Note: the PDK is modified. The flow below ran on IHP SG13G2 with a modified .lib file, in which the cells' delays, pin capacitances and power were randomly rescaled. The results are therefore not those of the original IHP SG13G2. The other PDK files (.lef, .gds, wire RC) are unchanged.

--- config.mk ---
export PLATFORM = ihp-sg13g2
export DESIGN_NAME = img2col_window_buf
export DESIGN_NICKNAME = d
export VERILOG_FILES = /design/src/rtl/img2col_pkg.sv /design/src/rtl/img2col_snap_slot.sv /design/src/rtl/img2col_window_buf.sv
export SDC_FILE = /design/constraint.sdc
export NUM_CORES = 1
export LEC_CHECK = 0
export ABC_AREA = 1
export BUFFER_PORTS_ARGS = -buffer_cell sg13g2_buf_2
export CAP_MARGIN = 20
export CORE_ASPECT_RATIO = 1.1
export CORE_MARGIN = 22
export CORE_UTILIZATION = 30
export CTS_BUF_LIST = sg13g2_buf_8
export CTS_CLUSTER_DIAMETER = 40
export DETAILED_ROUTE_END_ITERATION = 16
export GPL_TIMING_DRIVEN = 1
export LIB_FILES = /design/modified/sg13g2_stdcell_typ_1p20V_25C.lib
export SYNTH_ARGS = -nofsm -noshare
export SYNTH_HDL_FRONTEND = slang
export SYNTH_SLANG_ARGS = --single-unit
--- constraint.sdc ---
create_clock -name clk -period 1 [get_ports clk]
set_input_delay 0 -clock clk [delete_from_list [all_inputs] [get_ports clk]]
set_output_delay 0 -clock clk [all_outputs]
set_load 0.05 [all_outputs]
--- src/rtl/img2col_pkg.sv ---
// Shared types and width helpers for the img2col window buffer and its snapshot slot.
package img2col_pkg;

    // Beat interpretation selected by the mode input.
    typedef enum logic {
        MODE_ADDR  = 1'b0,
        MODE_SHIFT = 1'b1
    } mode_e;

    // Default element width and the matching element type.
    localparam int ELEM_W = 16;
    typedef logic [ELEM_W-1:0] elem_t;

    // clog2 that never collapses to zero, for counters whose range may be a single value.
    function automatic int min1_clog2(input int n);
        return (n > 1) ? $clog2(n) : 1;
    endfunction

endpackage

--- src/rtl/img2col_snap_slot.sv ---
// One-entry hold register: loads a payload on demand and presents it with valid/ready.
module img2col_snap_slot #(
    parameter int PAYLOAD_W = 16
) (
    input  logic                 clk,
    input  logic                 rst,
    input  logic                 clear,
    input  logic                 load,
    input  logic [PAYLOAD_W-1:0] load_data,
    input  logic                 out_ready,
    output logic                 out_valid,
    output logic [PAYLOAD_W-1:0] out_data,
    output logic                 snap_ready
);

    logic                 valid_reg;
    logic [PAYLOAD_W-1:0] data_reg;

    // A load wins over a same-cycle consume, so back-to-back snapshots keep out_valid high.
    always_ff @(posedge clk) begin
        if (rst || clear) begin
            valid_reg <= 1'b0;
            data_reg  <= '0;
        end else if (load) begin
            valid_reg <= 1'b1;
            data_reg  <= load_data;
        end else if (out_ready) begin
            valid_reg <= 1'b0;
        end
    end

    assign out_valid  = valid_reg;
    assign out_data   = data_reg;
    assign snap_ready = !valid_reg || out_ready;

endmodule

--- src/rtl/img2col_window_buf.sv ---
// Multi-channel window register file: shift or addressed capture, per-entry valid
// tracking, and manual/automatic snapshots published through a one-entry slot.
module img2col_window_buf
    import img2col_pkg::*;
#(
    parameter int  DATA_W    = ELEM_W,
    parameter int  REG_NUM   = 5,
    parameter int  CH        = 1,
    parameter int  STRIDE    = 1,
    parameter int  AUTO_SNAP = 0,
    localparam int ADDR_W    = $clog2(REG_NUM),
    localparam int CNT_W     = $clog2(REG_NUM + 1)
) (
    input  logic                        clk,
    input  logic                        rst,
    input  logic                        clear,
    input  logic                        mode,
    input  logic                        in_valid,
    output logic                        in_ready,
    input  logic [CH*DATA_W-1:0]        in_data,
    input  logic [ADDR_W-1:0]           wr_addr,
    output logic                        addr_err,
    input  logic                        snap_req,
    output logic                        snap_ready,
    output logic                        out_valid,
    input  logic                        out_ready,
    output logic [REG_NUM*CH*DATA_W-1:0] out_data,
    output logic [CNT_W-1:0]            fill_count,
    output logic                        full
);

    localparam int SCNT_W = min1_clog2(STRIDE);
    localparam int PAY_W  = REG_NUM * CH * DATA_W;

    mode_e              mode_sel;
    logic [REG_NUM-1:0] vld_reg;
    logic [REG_NUM-1:0] vld_next;
    logic               armed_reg;
    logic [SCNT_W-1:0]  scnt_reg;
    logic               addr_err_reg;

    logic               beat_acc;
    logic               shift_acc;
    logic               addr_acc;
    logic               addr_oob;
    logic               shift_fills;
    logic               stride_hit;
    logic               auto_would;
    logic               auto_fire;
    logic               man_fire;
    logic               load;
    logic [PAY_W-1:0]   snap_next;

    assign mode_sel = mode_e'(mode);

    // A shift always sets the top entry, so the window is full after it iff entries 1.. are valid.
    assign shift_fills = &vld_reg[REG_NUM-1:1];
    assign stride_hit  = !armed_reg || (scnt_reg == SCNT_W'(STRIDE - 1));
    assign auto_would  = (AUTO_SNAP != 0) && (mode_sel == MODE_SHIFT) && shift_fills && stride_hit;

    // Stall only the beat that would emit a window while the slot cannot take it.
    assign in_ready  = !(auto_would && !snap_ready);
    assign beat_acc  = in_valid && in_ready;
    assign shift_acc = beat_acc && (mode_sel == MODE_SHIFT);
    assign addr_acc  = beat_acc && (mode_sel == MODE_ADDR);
    assign addr_oob  = (32'(wr_addr) >= REG_NUM);

    assign auto_fire = shift_acc && auto_would;
    assign man_fire  = snap_req && snap_ready;
    assign load      = (auto_fire || man_fire) && !clear;

    // Next-state valid bits, mirroring the data path's shift or addressed write.
    always_comb begin
        vld_next = vld_reg;
        if (shift_acc) begin
            vld_next = {1'b1, vld_reg[REG_NUM-1:1]};
        end else if (addr_acc) begin
            for (int i = 0; i < REG_NUM; i++) begin
                if (wr_addr == ADDR_W'(i)) begin
                    vld_next[i] = 1'b1;
                end
            end
        end
    end

    // Control state: valid bits, auto-snapshot arming and stride counting, error pulse.
    always_ff @(posedge clk) begin
        if (rst || clear) begin
            vld_reg      <= '0;
            armed_reg    <= 1'b0;
            scnt_reg     <= '0;
            addr_err_reg <= 1'b0;
        end else begin
            vld_reg      <= vld_next;
            addr_err_reg <= addr_acc && addr_oob;
            if (auto_fire) begin
                armed_reg <= 1'b1;
                scnt_reg  <= '0;
            end else if (shift_acc && armed_reg) begin
                scnt_reg <= (scnt_reg == SCNT_W'(STRIDE - 1)) ? '0 : scnt_reg + SCNT_W'(1);
            end
        end
    end

    // Per-channel data path; every lane follows the shared control decisions.
    genvar gi, gj;
    generate
        for (gi = 0; gi < CH; gi++) begin : g_lane
            logic [DATA_W-1:0] lane_reg  [REG_NUM];
            logic [DATA_W-1:0] lane_next [REG_NUM];
            logic [DATA_W-1:0] lane_in;

            assign lane_in = in_data[gi*DATA_W +: DATA_W];

            // Next-state lane contents, also used as the snapshot payload.
            always_comb begin
                lane_next = lane_reg;
                if (shift_acc) begin
                    for (int i = 0; i < REG_NUM - 1; i++) begin
                        lane_next[i] = lane_reg[i+1];
                    end
                    lane_next[REG_NUM-1] = lane_in;
                end else if (addr_acc) begin
                    for (int i = 0; i < REG_NUM; i++) begin
                        if (wr_addr == ADDR_W'(i)) begin
                            lane_next[i] = lane_in;
                        end
                    end
                end
            end

            // Lane storage; flushed by reset or clear.
            always_ff @(posedge clk) begin
                if (rst || clear) begin
                    for (int i = 0; i < REG_NUM; i++) begin
                        lane_reg[i] <= '0;
                    end
                end else begin
                    for (int i = 0; i < REG_NUM; i++) begin
                        lane_reg[i] <= lane_next[i];
                    end
                end
            end

            for (gj = 0; gj < REG_NUM; gj++) begin : g_ent
                assign snap_next[(gj*CH+gi)*DATA_W +: DATA_W] = lane_next[gj];
            end
        end
    endgenerate

    img2col_snap_slot #(
        .PAYLOAD_W(PAY_W)
    ) u_slot (
        .clk       (clk),
        .rst       (rst),
        .clear     (clear),
        .load      (load),
        .load_data (snap_next),
        .out_ready (out_ready),
        .out_valid (out_valid),
        .out_data  (out_data),
        .snap_ready(snap_ready)
    );

    // Occupancy is the number of set valid bits.
    always_comb begin
        fill_count = '0;
        for (int i = 0; i < REG_NUM; i++) begin
            fill_count = fill_count + CNT_W'(vld_reg[i]);
        end
    end

    assign full     = &vld_reg;
    assign addr_err = addr_err_reg;

endmodule

--- ihp-sg13g2_excerpts/config.mk ---
# From ihp-sg13g2/config.mk (excerpt)
# The design's config.mk overrides what is set with ?=.
export DONT_USE_CELLS += \
sg13g2_lgcp_1 \
sg13g2_sighold \
sg13g2_slgcp_1 \
sg13g2_dfrbp_2
export IO_PLACER_V ?= Metal2
export IO_PLACER_H ?= Metal3
export CORE_MARGIN ?= 17.5
export PLACE_DENSITY ?= 0.65
export MIN_ROUTING_LAYER    ?= Metal2
export MAX_ROUTING_LAYER    ?= Metal5
--- ihp-sg13g2_excerpts/tech.lef ---
# From ihp-sg13g2/lef/sg13g2_tech.lef (excerpt)
LAYER Metal1
  TYPE ROUTING ;
  DIRECTION HORIZONTAL ;
  PITCH 0.42 ;
  WIDTH 0.16 ;
END Metal1
LAYER Metal2
  TYPE ROUTING ;
  DIRECTION VERTICAL ;
  PITCH 0.48 ;
  WIDTH 0.20 ;
END Metal2
LAYER Metal3
  TYPE ROUTING ;
  DIRECTION HORIZONTAL ;
  PITCH 0.42 ;
  WIDTH 0.20 ;
END Metal3
LAYER Metal4
  TYPE ROUTING ;
  DIRECTION VERTICAL ;
  PITCH 0.48 ;
  WIDTH 0.20 ;
END Metal4
LAYER Metal5
  TYPE ROUTING ;
  DIRECTION HORIZONTAL ;
  PITCH 0.42 ;
  WIDTH 0.20 ;
END Metal5
# From ihp-sg13g2/lef/sg13g2_stdcell.lef (excerpt)
SITE CoreSite
  CLASS CORE ;
  SIZE 0.48 BY 3.78 ;
END CoreSite
--- ihp-sg13g2_excerpts/setRC.tcl ---
# From ihp-sg13g2/setRC.tcl (excerpt)
# kohm/um and pF/um, for estimates until the routed wires are extracted.
set_layer_rc -layer Metal2 -resistance 2.53519E-03 -capacitance 1.69121E-04
set_layer_rc -layer Metal3 -resistance 1.54329E-03 -capacitance 1.82832E-04
set_layer_rc -layer Metal4 -resistance 6.31424E-04 -capacitance 1.66454E-04
set_layer_rc -layer Metal5 -resistance 6.84051E-04 -capacitance 8.57431E-05
set_wire_rc -signal -resistance 2.07259E-03 -capacitance 1.73072E-04
set_wire_rc -clock -resistance 2.48603E-03 -capacitance 1.44812E-04
--- ihp-sg13g2_excerpts/modified/cells.lib ---
/* Modified .lib (not the original IHP SG13G2 values) */
/* An excerpt, not the whole library; the values are the modified ones that the flow read. Cells:
   for some kinds of gate, the type with the most total area after synthesis. Some cells of the
   worst setup path after synthesis are included. Delay tables are given for some arcs of that path,
   cut to the rows and columns near its slews and loads. Further tables are examples, with their
   first few index points only. Everything else is left out. */
/* /design/modified/sg13g2_stdcell_typ_1p20V_25C.lib (modified) */
library (sg13g2_stdcell_typ_1p20V_25C) {
  delay_model : table_lookup;
  capacitive_load_unit (1,pf);
  leakage_power_unit : "1pW";
  time_unit : "1ns";
  voltage_unit : "1V";
  input_threshold_pct_fall : 50;
  input_threshold_pct_rise : 50;
  nom_voltage : 1.2;
  output_threshold_pct_fall : 50;
  output_threshold_pct_rise : 50;
  slew_lower_threshold_pct_fall : 20;
  slew_lower_threshold_pct_rise : 20;
  slew_upper_threshold_pct_fall : 80;
  slew_upper_threshold_pct_rise : 80;
  power_lut_template (POWER_7x7ds1) {
    variable_1 : input_transition_time;
    variable_2 : total_output_net_capacitance;
  }
  lu_table_template (TIMING_DELAY_7x7ds1) {
    variable_1 : input_net_transition;
    variable_2 : total_output_net_capacitance;
  }
  power_lut_template (passive_POWER_7x1ds1) {
    variable_1 : input_transition_time;
  }
  cell (sg13g2_a21oi_1) {
    area : 9.072;
    cell_leakage_power : 73.2653;
    pin (Y) {
      direction : "output";
      function : "!((A1*A2)+B1)";
      max_capacitance : 0.3;
      timing () {
        related_pin : "A1";
        timing_sense : negative_unate;
        timing_type : combinational;
        cell_rise (TIMING_DELAY_7x7ds1) {
          index_1 ("0.0186, 0.0966");
          index_2 ("0.001, 0.0234");
          values ( \
            "0.0469102, 0.178703", \
            "0.0726478, 0.211162" \
          );
        }
      }
    }
    pin (A1) {
      direction : "input";
      capacitance : 0.0039181;
    }
    pin (A2) {
      direction : "input";
      capacitance : 0.00396434;
    }
    pin (B1) {
      direction : "input";
      capacitance : 0.00374178;
    }
  }
  cell (sg13g2_buf_1) {
    area : 7.2576;
    cell_leakage_power : 47.4363;
    pin (X) {
      direction : "output";
      function : "A";
      max_capacitance : 0.3;
    }
    pin (A) {
      direction : "input";
      capacitance : 0.00310084;
    }
  }
  cell (sg13g2_buf_2) {
    area : 9.072;
    pin (X) {
      direction : "output";
      function : "A";
      max_capacitance : 0.6;
      timing () {
        related_pin : "A";
        timing_sense : positive_unate;
        timing_type : combinational;
        cell_fall (TIMING_DELAY_7x7ds1) {
          index_1 ("0.0186, 0.0966");
          index_2 ("0.001, 0.0468");
          values ( \
            "0.0427334, 0.0857976", \
            "0.0681301, 0.112104" \
          );
        }
      }
    }
    pin (A) {
      direction : "input";
      capacitance : 0.00358839;
    }
  }
  cell (sg13g2_dfrbpq_1) {
    area : 48.9888;
    cell_leakage_power : 290.994;
    pin (Q) {
      direction : "output";
      function : "IQ";
      max_capacitance : 0.3;
      timing () {
        related_pin : "CLK";
        timing_sense : non_unate;
        timing_type : rising_edge;
        cell_rise (TIMING_DELAY_7x7ds1) {
          index_1 ("0.0186, 0.0966");
          index_2 ("0.039, 0.0648");
          values ( \
            "0.296657, 0.377151", \
            "0.33951, 0.419604" \
          );
        }
      }
    }
    pin (CLK) {
      direction : "input";
      capacitance : 0.00276968;
      internal_power () {
        rise_power (passive_POWER_7x1ds1) {
          index_1 ("0.0186, 0.0966, 0.174");
          values ( \
            "0.00706995, 0.00682272, 0.00683962" \
          );
        }
      }
    }
    pin (D) {
      direction : "input";
      capacitance : 0.00141962;
    }
    pin (RESET_B) {
      direction : "input";
      capacitance : 0.00508666;
    }
    ff (IQ,IQN) {
      clear : "RESET_B'";
      clocked_on : "CLK";
      next_state : "D";
    }
  }
  cell (sg13g2_inv_1) {
    area : 5.4432;
    cell_leakage_power : 51.6626;
    pin (Y) {
      direction : "output";
      function : "!(A)";
      max_capacitance : 0.3;
      timing () {
        related_pin : "A";
        timing_sense : negative_unate;
        timing_type : combinational;
        cell_fall (TIMING_DELAY_7x7ds1) {
          index_1 ("0.0186, 0.0966, 0.174, 0.3294, 0.6408");
          index_2 ("0.001, 0.0234");
          values ( \
            "0.0174977, 0.0634904", \
            "0.0349221, 0.103708", \
            "0.044358, 0.133668", \
            "0.0562919, 0.178499", \
            "0.0726583, 0.244721" \
          );
        }
      }
    }
    pin (A) {
      direction : "input";
      capacitance : 0.00381371;
    }
  }
  cell (sg13g2_nand2_1) {
    area : 7.2576;
    cell_leakage_power : 64.184;
    pin (Y) {
      direction : "output";
      function : "!(A*B)";
      max_capacitance : 0.3;
      timing () {
        related_pin : "A";
        timing_sense : negative_unate;
        timing_type : combinational;
        cell_rise (TIMING_DELAY_7x7ds1) {
          index_1 ("0.0186, 0.0966, 0.174");
          index_2 ("0.001, 0.0234");
          values ( \
            "0.020219, 0.0773057", \
            "0.038898, 0.115267", \
            "0.0482196, 0.145344" \
          );
        }
      }
      internal_power () {
        related_pin : "B";
        rise_power (POWER_7x7ds1) {
          index_1 ("0.0186, 0.0966, 0.174");
          index_2 ("0.001, 0.0234");
          values ( \
            "0.0012468, 0.0013411", \
            "0.00114929, 0.00125409", \
            "0.00122365, 0.00121467" \
          );
        }
      }
    }
    pin (A) {
      direction : "input";
      capacitance : 0.00265506;
    }
    pin (B) {
      direction : "input";
      capacitance : 0.00273987;
    }
  }
  cell (sg13g2_nor2b_1) {
    area : 9.072;
    cell_leakage_power : 67.7342;
    pin (Y) {
      direction : "output";
      function : "!(A+!B_N)";
      max_capacitance : 0.3;
    }
    pin (A) {
      direction : "input";
      capacitance : 0.00374205;
    }
    pin (B_N) {
      direction : "input";
      capacitance : 0.00290039;
    }
  }
  cell (sg13g2_nor3_2) {
    area : 16.3296;
    pin (Y) {
      direction : "output";
      function : "!(A+B+C)";
      max_capacitance : 0.6;
      timing () {
        related_pin : "C";
        timing_sense : negative_unate;
        timing_type : combinational;
        cell_fall (TIMING_DELAY_7x7ds1) {
          index_1 ("0.0966, 0.174, 0.3294");
          index_2 ("0.001, 0.0468");
          values ( \
            "0.0403532, 0.112959", \
            "0.0505833, 0.145263", \
            "0.0629788, 0.193575" \
          );
        }
      }
    }
    pin (A) {
      direction : "input";
      capacitance : 0.0073724;
    }
    pin (B) {
      direction : "input";
      capacitance : 0.0073623;
    }
    pin (C) {
      direction : "input";
      capacitance : 0.00713197;
    }
  }
  cell (sg13g2_o21ai_1) {
    area : 9.072;
    cell_leakage_power : 107.644;
    pin (Y) {
      direction : "output";
      function : "!((A1+A2)*B1)";
      max_capacitance : 0.3;
      timing () {
        related_pin : "A2";
        timing_sense : negative_unate;
        timing_type : combinational;
        cell_rise (TIMING_DELAY_7x7ds1) {
          index_1 ("0.0186, 0.0966, 0.174");
          index_2 ("0.001, 0.0234");
          values ( \
            "0.0485416, 0.179582", \
            "0.0729548, 0.209153", \
            "0.0900899, 0.23804" \
          );
        }
      }
      internal_power () {
        related_pin : "B1";
        rise_power (POWER_7x7ds1) {
          index_1 ("0.0186, 0.0966");
          index_2 ("0.001, 0.0234, 0.039");
          values ( \
            "0.00200232, 0.00260952, 0.00260051", \
            "0.00182099, 0.00233046, 0.00237654" \
          );
        }
      }
    }
    pin (A1) {
      direction : "input";
      capacitance : 0.00384357;
    }
    pin (A2) {
      direction : "input";
      capacitance : 0.00380828;
    }
    pin (B1) {
      direction : "input";
      capacitance : 0.00365898;
    }
  }
  cell (sg13g2_or2_1) {
    area : 9.072;
    cell_leakage_power : 90.767;
    pin (X) {
      direction : "output";
      function : "(A+B)";
      max_capacitance : 0.3;
      timing () {
        related_pin : "A";
        timing_sense : positive_unate;
        timing_type : combinational;
        cell_rise (TIMING_DELAY_7x7ds1) {
          index_1 ("0.0186, 0.0966");
          index_2 ("0.001, 0.0234");
          values ( \
            "0.0400204, 0.0868621", \
            "0.0664066, 0.11362" \
          );
        }
      }
    }
    pin (A) {
      direction : "input";
      capacitance : 0.00246875;
    }
    pin (B) {
      direction : "input";
      capacitance : 0.00229712;
    }
  }
  cell (sg13g2_tiehi) {
    area : 7.2576;
    cell_leakage_power : 23.8071;
    pin (L_HI) {
      direction : "output";
      function : "1";
    }
  }
  cell (sg13g2_xnor2_1) {
    area : 14.5152;
    cell_leakage_power : 99.3312;
    pin (Y) {
      direction : "output";
      function : "!(A^B)";
      max_capacitance : 0.3;
      timing () {
        related_pin : "A";
        timing_sense : non_unate;
        timing_type : combinational;
        cell_rise (TIMING_DELAY_7x7ds1) {
          index_1 ("0.0186, 0.0966");
          index_2 ("0.001, 0.0234, 0.039");
          values ( \
            "0.0641874, 0.21997, 0.326089", \
            "0.0966866, 0.257928, 0.364477" \
          );
        }
      }
    }
    pin (A) {
      direction : "input";
      capacitance : 0.00725211;
    }
    pin (B) {
      direction : "input";
      capacitance : 0.00656392;
    }
  }
}
# results with the modified .lib
# == Use of the excerpt's cells after synthesis ==
# synth_cell_usage
cell,n,total_area_um2
dfrbpq_1,167,8181.1
nand2_1,226,1640.2
o21ai_1,134,1215.6
inv_1,216,1175.7
buf_1,54,391.9
nor2b_1,16,145.2
buf_2,12,108.9
nor3_2,4,65.3
a21oi_1,5,45.4
xnor2_1,1,14.5
or2_1,1,9.1
tiehi,1,7.3
other types (10),296,2995.6
total,1133,15995.8

# == Worst setup path after synthesis, arc by arc ==
# No wires, ideal clock.
# synth_launch
path_type,reg-to-reg
launch_clock_arrival_ns,0.0000
# synth_arcs
cell,pins,edge_in_out,in_slew_ns,fanout,load_cap_pF,arc_delay_ns
dfrbpq_1,CLK -> Q,rise -> rise,0.0000,2,0.0539,0.3329
inv_1,A -> Y,rise -> fall,0.2523,1,0.0036,0.0629
nor2_1,B -> Y,fall -> rise,0.0477,3,0.0153,0.1220
nor3_2,C -> Y,rise -> fall,0.1344,3,0.0103,0.0624
buf_2,A -> X,fall -> fall,0.0424,10,0.0306,0.0785
buf_1,A -> X,fall -> fall,0.0413,10,0.0360,0.1022
o21ai_1,A2 -> Y,fall -> rise,0.0821,1,0.0039,0.0858
inv_1,A -> Y,rise -> fall,0.0759,1,0.0036,0.0375
o21ai_1,B1 -> Y,fall -> rise,0.0251,1,0.0039,0.0319
inv_1,A -> Y,rise -> fall,0.0678,1,0.0014,0.0296
# synth_path_end
arrival_time_ns,0.9456
required_time_ns,0.8688
path_slack_ns,-0.0769

# results with the modified .lib
==> impl_metrics.env <==
export IMPL_worstMarginPinSlew_ps=192
export IMPL_rsz0062_at_grt="true"
export IMPL_area_growth_synth_to_final_pct=32.8
export IMPL_cp_arrival_ps=1110
export IMPL_setup_ws_ps=-5.55
export IMPL_dieHeight_um=286
export IMPL_syn_avg_cell_area_um2=14.1
export IMPL_max_freq_ghz=0.994
export IMPL_dieArea_um2=75600
export IMPL_cp_required_ps=1100
export IMPL_hold_slack_ps=62.9
export IMPL_crit_type="flip-flop to flip-flop"
export IMPL_cap_violations=0
export IMPL_start_util_pct=30.6
export IMPL_setup_viol=1
export IMPL_final_cell_mix="nand2_1 (220), inv_1 (216), tiehi (168), dfrbpq_1 (164), o21ai_1 (134)"
export IMPL_cts_buffers=49
export IMPL_drive_above_1_share_pct=18.6
export IMPL_num_vias=8100
export IMPL_grt_use_total_pct=6.76
export IMPL_synth_area_um2=16000
export IMPL_fin_total_pwr_w=0.0125
export IMPL_drv_fanout=1
export IMPL_hold_viol_final=0
export IMPL_num_fill_cells=3365
export IMPL_ant_nets=0
export IMPL_slew_viol_final=0
export IMPL_cp_start_kind="flip-flop"
export IMPL_layoutNonFillerInstCount=1561
export IMPL_rows=63
export IMPL_period_needed_ps=1010
export IMPL_antenna_cells=0
export IMPL_drt_iter0_drc=342
export IMPL_power_density_nw_per_um2=588
export IMPL_ys_types=22
export IMPL_multi_input_area_um2=6040
export IMPL_post_route_period_util_pct=101
export IMPL_clk_latency_ps=230
export IMPL_post_place_ws_ps=-5.71
export IMPL_dpl_cell_count=1484
export IMPL_outcome="finished, violations left"
export IMPL_clkSinkCount=167
export IMPL_tritoncts="done"
export IMPL_vias_per_cell=5.19
export IMPL_place_gp_congestion=0.515
export IMPL_violations="max-fanout violations, negative setup slack"
export IMPL_dp_hpwl_mm=30.8
export IMPL_synth_warnings=1
export IMPL_cellLeakagePower_nw=890
export IMPL_grt_pass1_wl_mm=57.5
export IMPL_grt_max_degree=17
export IMPL_drc=0
export IMPL_cts_max_level=5
export IMPL_overflow=0
export IMPL_syn_inst=1133
export IMPL_wl_metal2_mm=21.3
export IMPL_drtPass1Iterations=4
export IMPL_critPathCaptureType="flip-flop"
export IMPL_slew_headroom_pct=92.3
export IMPL_yosysSeqAreaShare_pct=51.1
export IMPL_peakVddDrop_v=0.00828
export IMPL_cp_max_fo=7
export IMPL_grt_pass1_vias=8073
export IMPL_fin_nets=1582
export IMPL_die_x_um=264
export IMPL_wirelength_mm=39.1
export IMPL_num_tap_cells=0
export IMPL_wl_metal4_mm=1.10
export IMPL_wl_per_cell_um=25.1
export IMPL_port_buffers=112
export IMPL_dr_wl_metal3_mm=16.6
export IMPL_hold_class="input pin to flip-flop"
export IMPL_final_common_cell="nand2_1"
export IMPL_pin_count=114
export IMPL_coreArea_um2=52400
export IMPL_worst_setup_hold_path_clk_slew_ps=20
export IMPL_ys_ff_latch=167
export IMPL_antenna_found_initial=0
export IMPL_fin_skew_ps=8.85
export IMPL_cts_root_buf="buf_8"
export IMPL_seq_area_um2=8190
export IMPL_cts_buffer_depth=3
## final timing paths
kind | startpoint | to | slack [ps] | cells after the start
setup / recovery | u_slot.out_valid | u_slot.out_data[16] | -6 | 10
hold / removal | in_data[12] | g_lane[0].lane_reg[12] | 60 | 4
setup reg to reg | u_slot.out_valid | u_slot.out_data[16] | -6 | 10
hold reg to reg | vld_reg[4] | vld_reg[4] | 380 | 2
## per-layer routing
layer,share of wire (%),vias to the layer above,global-route usage (%)
Metal1,-,4378,-
Metal2,55,3521,17.1
Metal3,43,199,10.6
Metal4,2.8,2,0.0576
Metal5,0.089,-,0
## Yosys cell counts
master,number,area share [%]
buf_1,54,2.5
xnor2_1,1,0.091
tiehi,1,0.045
buf_2,12,0.68
nand2_2,4,0.27
buf_8,3,0.44
a21oi_1,5,0.28
buf_4,3,0.27
nor2_1,4,0.18
nand4_1,48,3.3
nand3_1,133,7.5
inv_1,216,7.4
o21ai_1,134,7.6
nor4_1,2,0.14
inv_2,2,0.091
or2_1,1,0.057
nand2b_1,67,3.8
dfrbpq_1,167,51
nor3_2,4,0.41
nor2b_1,16,0.91
nand2b_2,30,2.7
nand2_1,226,10
## metrics by stage
step | instance area, um^2 | utilization [%] | TNS [ps]
final | 21200 | 40.6 | -5.55
after global routing | 21200 | 40.6 | -2360
after CTS | 20300 | 38.9 | -37.7
after detailed placement | 19000 | 36.4 | -10.5
after global placement | 19000 | 36.4 | -4.28
after floorplan | 17200 | - | 0
## critical path, cell delays in order, from the launching register on
cell and delay (ps):
dfrbpq_2 210, inv_2 30, nor2_2 40, nor3_2 120
buf_8 100, buf_8 60, buf_16 50, nand4_1 140
buf_2 80, nand2b_1 30, inv_1 20
## what timing repair did
item	in CTS	in global routing
setup buffers	2	16
pin swaps	9	41
endpoints found under the hold margin	2	0
hold buffers	3	0
setup endpoints to repair	15	70
resized for setup	12	60
## kinds of logic (layout without fill, tap and decap cells)
group,count (synthesis),after routing,synth area share (%)
xor+xnor,1,1,0.0907
compound gates,139,139,7.88
buf+inv,290,551,11.3
flops,167,167,51.1
other cells,1,168,0.0454
simple gates,535,535,29.5
## area by class of cell
cell class	instances	area share [%]
sequential	167	38.5
clock inverter	7	0.179
clock buffer	49	5.44
multi-input combinational	675	28.4
timing repair buffer	277	16.0
inverter	218	5.68
tie	168	5.74
## power by group
| group | switching (W) | internal (W) | total, W |
|---|---|---|---|
| clock network | 0.00234 | 0.00290 | 0.00523 |
| logic | 0.000855 | 0.000424 | 0.00128 |
| registers | 0.0000548 | 0.00592 | 0.00597 |
(Power assumes the default switching activity.)
